[config.mk]
export PLATFORM = asap7
export DESIGN_NAME = jk_bank_driver
export DESIGN_NICKNAME = d
export VERILOG_FILES = /design/src/rtl/jk_bank_driver.sv
export SDC_FILE = /design/constraint.sdc
export NUM_CORES = 1
export LEC_CHECK = 0
export ABC_AREA = 1
export ABC_CLOCK_PERIOD_IN_PS = 418
export BUFFER_PORTS_ARGS = -buffer_cell BUFx2_ASAP7_75t_R
export CAP_MARGIN = 10
export CORE_ASPECT_RATIO = 1.75
export CORE_UTILIZATION = 29
export CORNER = BC
export CTS_CLUSTER_DIAMETER = 5
export DETAILED_ROUTE_END_ITERATION = 10
export PLACE_DENSITY_LB_ADDON = 0.25
export SLEW_MARGIN = 30
export SYNTH_ARGS = -nofsm -noshare
export SYNTH_HDL_FRONTEND = slang
export SYNTH_SLANG_ARGS = --single-unit
[constraint.sdc]
# times in ps, capacitances in fF
create_clock -name clk -period 418 [get_ports clk]
set_input_delay 41.8 -clock clk [delete_from_list [all_inputs] [get_ports clk]]
set_output_delay 41.8 -clock clk [all_outputs]
set_load 1 [all_outputs]
[src/rtl/jk_bank_driver.sv]
// Sequencer for a bank of external negedge JK flip-flops: applies one J/K
// pattern per request, strobes the bank clock once, then checks the readback.
module jk_bank_driver #(
    parameter int WIDTH = 4
) (
    input  logic             clk,
    input  logic             preset_,
    input  logic             req_valid,
    output logic             req_ready,
    input  logic [1:0]       req_mode,
    input  logic [WIDTH-1:0] req_data,
    output logic [WIDTH-1:0] jk_j,
    output logic [WIDTH-1:0] jk_k,
    output logic             jk_clk,
    input  logic [WIDTH-1:0] fb_q,
    output logic             done,
    output logic             err,
    output logic [WIDTH-1:0] shadow,
    output logic [7:0]       err_count
);

    typedef enum logic [2:0] {
        IDLE     = 3'd0,
        SETUP    = 3'd1,
        PULSE_HI = 3'd2,
        PULSE_LO = 3'd3,
        SETTLE   = 3'd4,
        CHECK    = 3'd5
    } state_t;

    state_t           state;
    state_t           next_state;
    logic [1:0]       cap_mode;
    logic [WIDTH-1:0] cap_data;
    logic [WIDTH-1:0] req_j;
    logic [WIDTH-1:0] req_k;
    logic [WIDTH-1:0] expected;
    logic             accept;

    assign accept = req_valid && (state == IDLE);

    always_ff @(posedge clk or negedge preset_) begin
        if (!preset_) begin
            state <= IDLE;
        end else begin
            state <= next_state;
        end
    end

    always_comb begin
        next_state = state;
        case (state)
            IDLE:     if (req_valid) next_state = SETUP;
            SETUP:    next_state = PULSE_HI;
            PULSE_HI: next_state = PULSE_LO;
            PULSE_LO: next_state = SETTLE;
            SETTLE:   next_state = CHECK;
            CHECK:    next_state = IDLE;
            default:  next_state = IDLE;
        endcase
    end

    // The request is frozen at the handshake so J/K cannot move mid-pulse.
    always_ff @(posedge clk or negedge preset_) begin
        if (!preset_) begin
            cap_mode <= 2'b00;
            cap_data <= '0;
        end else if (accept) begin
            cap_mode <= req_mode;
            cap_data <= req_data;
        end
    end

    always_comb begin
        req_j = '0;
        req_k = '0;
        case (cap_mode)
            2'b00: begin
                req_j = cap_data;
                req_k = ~cap_data;
            end
            2'b01: begin
                req_j = cap_data;
                req_k = cap_data;
            end
            2'b10: begin
                req_j = '0;
                req_k = cap_data;
            end
            default: begin
                req_j = cap_data;
                req_k = '0;
            end
        endcase
    end

    assign expected = (req_j & ~shadow) | (~req_k & shadow);

    always_comb begin
        req_ready = 1'b0;
        jk_clk    = 1'b0;
        jk_j      = '0;
        jk_k      = '0;
        case (state)
            IDLE: req_ready = 1'b1;
            SETUP, PULSE_LO, SETTLE: begin
                jk_j = req_j;
                jk_k = req_k;
            end
            PULSE_HI: begin
                jk_clk = 1'b1;
                jk_j   = req_j;
                jk_k   = req_k;
            end
            default: ;
        endcase
    end

    // On a mismatch the shadow resyncs to what the bank actually holds.
    always_ff @(posedge clk or negedge preset_) begin
        if (!preset_) begin
            done      <= 1'b0;
            err       <= 1'b0;
            shadow    <= '1;
            err_count <= 8'h00;
        end else begin
            done <= (state == CHECK);
            err  <= (state == CHECK) && (fb_q != expected);
            if (state == CHECK) begin
                if (fb_q == expected) begin
                    shadow <= expected;
                end else begin
                    shadow <= fb_q;
                    if (err_count != 8'hFF) err_count <= err_count + 8'd1;
                end
            end
        end
    end

endmodule

==> results of run 1 <==
-- placed cells by master, fill, tap and decap left out, drive strengths merged --
cell | synthesis | layout
NOR2 | 20 | 20
TIEHI | 1 | 23
AOI21 | 2 | 2
OA21 | 2 | 2
INV | 28 | 28
NAND3 | 5 | 5
BUF | 3 | 40
AOI22 | 1 | 1
XOR2 | 12 | 12
AND2 | 2 | 2
AND3 | 11 | 11
DFFASRHQN | 23 | 23
OAI21 | 15 | 15
NAND2 | 19 | 19
AO21 | 15 | 15
XNOR2 | 3 | 3
-- where the power goes --
part / switching, mW / internal [mW] / leakage, nW
combinational: 0.188 / 0.171 / 10.4
sequential: 0.0403 / 0.124 / 2.58
clock: 0.0257 / 0.0204 / 0.272
total: 0.254 / 0.316 / 13.2
-- per-layer routing --
metal | track usage (%) | vias up
M7 | 0 | -
M1 | - | 598
M3 | 9.65 | 58
M4 | 1.77 | 15
M6 | 0 | 0
M5 | 1.80 | 0
M2 | 8.88 | 786
-- layout make-up --
cell class | instances | share of cell area, %
Clock buffer | 4 | 1.35
Tap cell | 84 | 8.74
Inverter | 28 | 4.52
Sequential cell | 23 | 31.1
Multi-Input combinational cell | 107 | 41.3
Tie cell | 23 | 3.59
Timing Repair Buffer | 36 | 9.36
-- final timing paths --
check	startpoint	to	slack, ps	cells after the start
max in group asynchronous	preset_	shadow[0]	366	1
worst min register to register	err_count[2]	err_count[2]	49	3
worst max register to register	cap_mode[0]	err_count[5]	177	8
worst min-delay path	preset_	cap_data[2]	11	1
min in group clk	req_mode[0]	cap_mode[0]	14	2
worst max-delay path	state[1]	jk_j[1]	153	7
-- sequential cells by signal, summed over array words and instances (netlist names) --
signal	count
state	3
done	1
cap_mode	2
shadow	4
err	1
cap_data	4
err_count	8
-- logic make-up after synthesis --
kind of cell	Yosys count
and+or+nand+nor	57
AOI/OAI and AO/OA	35
buffers and inverters	31
DFF	23
xor gates and xnor gates	15
other	1
-- stage by stage --
stage / instances / setup slack, ps
5_1_grt: 305 / 141
2_1_floorplan: 184 / 202
6_report: 305 / 153
3_3_place_gp: 301 / 181
4_1_cts: 305 / 151
3_5_place_dp: 301 / 178
==> metrics.csv, run 1 <==
stage,metric,value,unit
outcome,status,completed,
synthesis,simple-gate share of the synthesized area,25.2,%
cells_and_area,register area,8.72,um2
drt,initial DRC count,26,
drt,M3 wire len,213,um
sta,RSZ-0062 raised after global routing,no,
worst_setup_path,crit path kind,register to output port,
synthesis,most common cell in the netlist,INVx1,
cts,Setup Buffers After CTS,0,
cells_and_area,area occupied by multi-input gates,11.6,um2
drt,DR WL M4,33,um
synthesis,Async SR Flop Fraction,100,%
sta,Hold Slack,11.1,ps
synthesis,Netlist cell types,22,
placed_design,port buffer count,36,
synthesis,Synth top area share,39.8,%
cts,CTS max path bufs,2,
global_routing,global-route wire length before repair,667,um
pwr,Power Density,20300,nW/um2
cts,H-tree levels,1,
sta,Final Critical Period,265,ps
cts,CTS Buf Count,3,
synthesis,cell count after synthesis,162,
synthesis,syn avg cell area,0.135,um2
worst_setup_path,critical path endpoint category,output port,
sta,Fin Setup TNS,0,ps
worst_setup_path,Buf/Inv on CP,3,
die,Core Footprint,74.1,um2
sta,Fin. Hold Viols,0,
synthesis,"top cells by count, synth","25 x INVx1, 23 x DFFASRHQNx1, 18 x NAND2x1, 18 x NOR2x1",
die,die area,116,um2
global_routing,global route overflow,0,
synthesis,Yosys reg bits,23,
drt,drt wl/cell,1.33,um
sta,period utilization,63.5,%
worst_setup_path,WP data required,376,ps
synthesis,"Seq/Total Area, Yosys",39.8,%
die,Chip Height,13.5,um
drt,DR pass1 iterations,2,
sta,fin. max-slew vios,0,
drt,Residual DRC,0,
synthesis,top_reg_cell synth,DFFASRHQNx1,
synthesis,synth top area cells,"DFFASRHQNx1 40%, XOR2x2 8.0%, OAI21x1 8.0%",
drt,DRT Wirelength,407,um
drt,M2 Wirelength,143,um
worst_setup_path,CP peak stage delay,53,ps
worst_setup_path,CP max FO,5,
synthesis,Yosys Warn Count,1,
cts,Clock Tree Root,BUFx4,
worst_setup_path,CP dominant cell by count,INVx1,
worst_setup_path,CP cell instances,INVx1 -> AO21x1 -> OA21x2 -> NOR2x1 -> INVx1 -> AND3x1 -> BUFx2,
die,Die Wd,8.57,um
sta,clock skew,2.15,ps
cells_and_area,Filler cells,412,
pwr,VDD IR max,2960,uV
cells_and_area,antenna cells,0,
cts,CTS hold repair buffers,0,
worst_setup_path,"delay-heaviest family, CP",flip-flops,
min_path,worst hold path type,primary input to async pin,
cts,CTS tree,done,
cells_and_area,final core utilization,37.8,%
global_routing,GRT Total Usage,4.54,%
drt,Final ANT Viol Nets,0,
cells_and_area,P&R area growth vs syn,27.9,%
global_routing,number of global-route vias before repair,1495,
cts,post-CTS sizing,0,
die,FP Rows,42,
placed_design,Post-DP HPWL,330,um
sta,Max Fclk,3770,MHz
cells_and_area,share of cells above drive strength 1,29.0,%
cells_and_area,fin area,28.0,um2
cts,clock slew at reported path FFs,19,ps
synthesis,synthesized cell area,21.9,um2
placed_design,Placed Instance Area,27.7,um2
sta,Final setup viols,0,
worst_setup_path,Startpoint Class,register,
synthesis,area fraction in compound gates after synthesis,16.6,%
placed_design,Routability Congestion,0.538,
synthesis,top cell type by total area after synthesis,DFFASRHQNx1,
worst_setup_path,Worst path slowest cell,DFFASRHQNx1,
synthesis,synthesized-area fraction occupied by adder cells,0,%
cells_and_area,fin nets,235,
pwr,Pleak,13.2,nW
die,Ports,37,
sta,Slew @ Worst Pin,81.2,ps
drt,vias per cell,4.78,
synthesis,xor/xnor share of the synthesized area,11.0,%
worst_setup_path,WP data arrival,224,ps
die,initial core utilization,29.6,%
flow_run,maxcap violations,0,
synthesis,largest family of logic cells by synthesized area,simple AND/OR/NAND/NOR gates,
drt,Vias,1457,
cts,CTS sink count,23,
global_routing,largest net degree at the start of global routing,24,
cts,clock latency on the worst-skew pair,40,ps
pwr,Total Power,570,uW
drt,top layer in use,M5,
sta,Rel. slew slack,74.6,%
No activity file was read; power rests on OpenSTA's default activity.
==> run 2, diff against run 1 <==
--- a/config.mk
+++ b/config.mk
@@ -5,8 +5,8 @@
 export SDC_FILE = /design/constraint.sdc
 export NUM_CORES = 1
 export LEC_CHECK = 0
-export ABC_AREA = 1
-export ABC_CLOCK_PERIOD_IN_PS = 418
+export ABC_AREA = 0
+export ABC_CLOCK_PERIOD_IN_PS = 213
 export BUFFER_PORTS_ARGS = -buffer_cell BUFx2_ASAP7_75t_R
 export CAP_MARGIN = 10
 export CORE_ASPECT_RATIO = 1.75
==> constraint.sdc (replaced) <==
# times in ps, capacitances in fF
create_clock -name clk -period 213 [get_ports clk]
set_input_delay 21.3 -clock clk [delete_from_list [all_inputs] [get_ports clk]]
set_output_delay 21.3 -clock clk [all_outputs]
set_load 1 [all_outputs]
==> run 2 against run 1 <==
  * The run now ends with setup timing unresolved
  * Final cell count is 6.6% higher
  * Utilization increased by 4.2 points
  * Clock-buffer cell count unchanged
  * Critical endpoint is now err_count[1]
==> metrics.csv, run 2 <==
stage,metric,value,unit,change
outcome,status,"finished, violations left",,was completed
outcome,violated checks,setup timing,,
cells_and_area,Largest regs,"err_count: 8 flops, cap_data: 4 flops, shadow: 4 flops",,unchanged
worst_setup_path,WP data required,241,ps,was 376 ps
synthesis,area fraction in compound gates after synthesis,13.7,%,was 16.6%
worst_setup_path,Buf/Inv on CP,1,,was 3
cells_and_area,fin nets,257,,was 235
worst_setup_path,CP cell instances,BUFx6f -> OR3x1 -> AO32x1 -> XOR2x2 -> OR4x1 -> AND4x2 -> XNOR2x1,,was INVx1 -> AO21x1 -> OA21x2 -> NOR2x1 -> INVx1 -> AND3x1 -> BUFx2
sta,Rel. slew slack,74.3,%,was 74.6%
die,Die Wd,8.46,um,was 8.57 um
synthesis,top cell type by total area after synthesis,DFFASRHQNx1,,unchanged
synthesis,synthesized-area fraction occupied by adder cells,0,%,unchanged
synthesis,Yosys reg bits,23,,unchanged
synthesis,syn avg cell area,0.137,um2,was 0.135 um2
synthesis,most common cell in the netlist,INVx1,,unchanged
cts,clock latency on the worst-skew pair,40,ps,about the same
die,die area,113,um2,was 116 um2
synthesis,synthesized cell area,21.2,um2,was 21.9 um2
synthesis,"Seq/Total Area, Yosys",41.2,%,was 39.8%
cts,Clock Tree Root,BUFx4,,unchanged
cts,CTS sink count,23,,unchanged
flow_run,maxcap violations,0,,unchanged
drt,Vias,1578,,was 1457
sta,Max Fclk,4470,MHz,
cells_and_area,most frequent cells in the layout,"49 x BUFx2, 26 x INVx1, 23 x DFFASRHQNx1, 23 x TIEHIx1, 19 x BUFx3",,"was 37 x BUFx2, 25 x INVx1, 23 x DFFASRHQNx1, 23 x TIEHIx1"
pwr,Sequential Power Share,27.4,%,was 28.8%
global_routing,global route overflow,0,,unchanged
synthesis,Async SR Flop Fraction,100,%,unchanged
synthesis,Synth top area share,41.2,%,was 39.8%
pwr,Internal,765,uW,was 316 uW
min_path,worst hold path type,primary input to async pin,,unchanged
sta,fin worst setup slack,-10.7,ps,was 153 ps
cts,CTS Buf Count,3,,unchanged
synthesis,top_reg_cell synth,DFFASRHQNx1,,unchanged
sta,RSZ-0062 raised after global routing,yes,,was no
pwr,Power Density,41800,nW/um2,was 20300 nW/um2
worst_setup_path,"delay-heaviest family, CP",simple AND/OR/NAND/NOR gates,,was flip-flops
worst_setup_path,crit path kind,register to register,,was register to output port
placed_design,Placed Instance Area,28.3,um2,was 27.7 um2
cells_and_area,antenna cells,0,,unchanged
sta,Final Critical Period,224,ps,
drt,DRT Wirelength,431,um,was 407 um
pwr,VDD IR max,5810,uV,was 2960 uV
sta,period utilization,105,%,
placed_design,port buffer count,36,,unchanged
sta,Fin. Hold Viols,0,,unchanged
cts,clock slew at reported path FFs,18,ps,was 19 ps
pwr,logic gate share of total power,65.4,%,was 63.1%
synthesis,synth top area cells,"DFFASRHQNx1 41%, NOR2x1 7.4%, AND3x1 5.8%",,"was DFFASRHQNx1 40%, XOR2x2 8.0%, OAI21x1 8.0%"
sta,clock skew,1.74,ps,was 2.15 ps
die,Chip Height,13.3,um,was 13.5 um
synthesis,largest family of logic cells by synthesized area,simple AND/OR/NAND/NOR gates,,unchanged
global_routing,global-route wire length before repair,723,um,was 667 um
synthesis,xor/xnor share of the synthesized area,10.4,%,was 11.0%
synthesis,simple-gate share of the synthesized area,25.3,%,was 25.2%
drt,Final ANT Viol Nets,0,,unchanged
die,Ports,37,,unchanged
worst_setup_path,critical path endpoint category,register,,was output port
cts,H-tree levels,1,,unchanged
cells_and_area,"commonest non-fill, non-tap cell in the layout",BUFx2,,unchanged
synthesis,"top cells by count, synth","26 x INVx1, 23 x DFFASRHQNx1, 18 x NOR2x1",,"was 25 x INVx1, 23 x DFFASRHQNx1, 18 x NAND2x1, 18 x NOR2x1"
pwr,clock power share,7.2,%,was 8.1%
die,initial core utilization,29.8,%,was 29.6%
die,FP Rows,41,,was 42
cts,CTS tree,done,,unchanged
pwr,Psw,486,uW,was 254 uW
synthesis,Yosys Warn Count,1,,unchanged
synthesis,cell count after synthesis,155,,was 162
worst_setup_path,CP max FO,6,,was 5
sta,Slew @ Worst Pin,82.2,ps,was 81.2 ps
drt,DR pass1 iterations,2,,unchanged
global_routing,largest net degree at the start of global routing,24,,unchanged
worst_setup_path,Worst path slowest cell,DFFASRHQNx1,,unchanged
cells_and_area,max reg flops,8,,unchanged
placed_design,Routability Congestion,0.507,,was 0.538
die,Core Footprint,71.1,um2,was 74.1 um2
sta,Fin Setup TNS,-65.0,ps,was 0 ps
synthesis,Netlist cell types,31,,was 22
global_routing,number of global-route vias before repair,1626,,was 1495
cells_and_area,fin area,29.9,um2,was 28.0 um2
sta,fin. max-slew vios,0,,unchanged
worst_setup_path,CP peak stage delay,57,ps,was 53 ps
cells_and_area,Filler cells,397,,was 412
cells_and_area,Largest Register,err_count,,unchanged
sta,Hold Slack,1.52,ps,was 11.1 ps
pwr,Pleak,15.4,nW,was 13.2 nW
cts,CTS max path bufs,2,,unchanged
worst_setup_path,Startpoint Class,register,,unchanged
placed_design,Post-DP HPWL,335,um,was 330 um
worst_setup_path,WP data arrival,252,ps,was 224 ps
drt,Residual DRC,0,,unchanged
sta,Final setup viols,9,,was 0
cells_and_area,share of cells above drive strength 1,41.6,%,was 29.0%
drt,initial DRC count,32,,was 26
pwr,switching share of power,38.9,%,was 44.6%
cells_and_area,P&R area growth vs syn,41.2,%,was 27.9%
global_routing,GRT Total Usage,5.23,%,was 4.54%
drt,vias per cell,4.86,,was 4.78
drt,drt wl/cell,1.33,um,about the same
[run 2: cell types whose count changed in the layout (fill, tap and decap cells not counted), moves of 3 or more]
cell     change
XOR2x2       -7
BUFx2       +12
NAND2x1     -15
XNOR2x1      +7
OR3x1        +6
NAND3x1      -4
BUFx3       +19
OAI21x1     -13
OA21x2       +6
INVx2        -3
AND3x1       +3
AO21x1       -5
[run 2: metrics by stage]
step                      setup WS [ps]  total power, mW  util, %  instances
after floorplan                   -9.96            0.913        -        177
after global placement            -19.3             1.14     39.7        307
after detailed placement          -21.1             1.14     39.7        307
after CTS                         -12.5             1.27     42.0        325
after global routing              -18.3             1.31     42.0        325
final                             -10.7             1.25     42.0        325
[run 2: worst paths after layout]
kind / startpoint / depth (start not counted) / endpoint / slack [ps]
worst max-delay path: cap_mode[0] / 7 / err_count[1] / -11
worst min-delay path: preset_ / 2 / state[1] / 2
max in group asynchronous: preset_ / 2 / shadow[1] / 170
worst min register to register: err_count[2] / 1 / err_count[2] / 42
min in group clk: req_data[1] / 3 / cap_data[1] / 4
worst max register to register: cap_mode[0] / 7 / err_count[1] / -11
[run 2: cell type report]
class / instances / area (um2) / area share (%)
clock buffer: 4 / 0.379 / 1.27
multi-input combinational: 98 / 10.8 / 36.2
sequential: 23 / 8.72 / 29.2
timing repair buffer: 69 / 5.45 / 18.2
inverter: 26 / 1.14 / 3.80
tie: 23 / 1.01 / 3.36
tap: 82 / 2.39 / 8.00
[run 2: power by group through the flow]
stage	clock network (mW)	logic, mW	registers (mW)
floorplan	0	0.553	0.360
global placement	0	0.797	0.347
detailed placement	0	0.798	0.347
CTS	0.0919	0.829	0.344
global route	0.0962	0.862	0.350
finish	0.0901	0.818	0.343
[run 2: cells by family after synthesis]
group                  Yosys count
AND/OR/NAND/NOR                 56
buffers and inverters           34
AO/OA/AOI/OAI                   28
flip-flops                      23
XOR/XNOR                        13
other                            1
[run 2: per-layer routing]
layer | global-route usage (%) | vias up | wire, um
M1 | - | 641 | -
M2 | 9.93 | 848 | 146
M3 | 10.8 | 63 | 230
M4 | 1.37 | 26 | 24
M5 | 3.54 | 0 | 29
M6 | 0 | 0 | 0
M7 | 0 | - | 0
[run 2: repair_timing]
action,CTS,global route
gates cloned,2,0
resized for setup,2,0
hold buffers,11,0
endpoints found under the setup margin,8,10
endpoints found under the hold margin,29,0
setup buffers,1,0
pin swaps,4,9
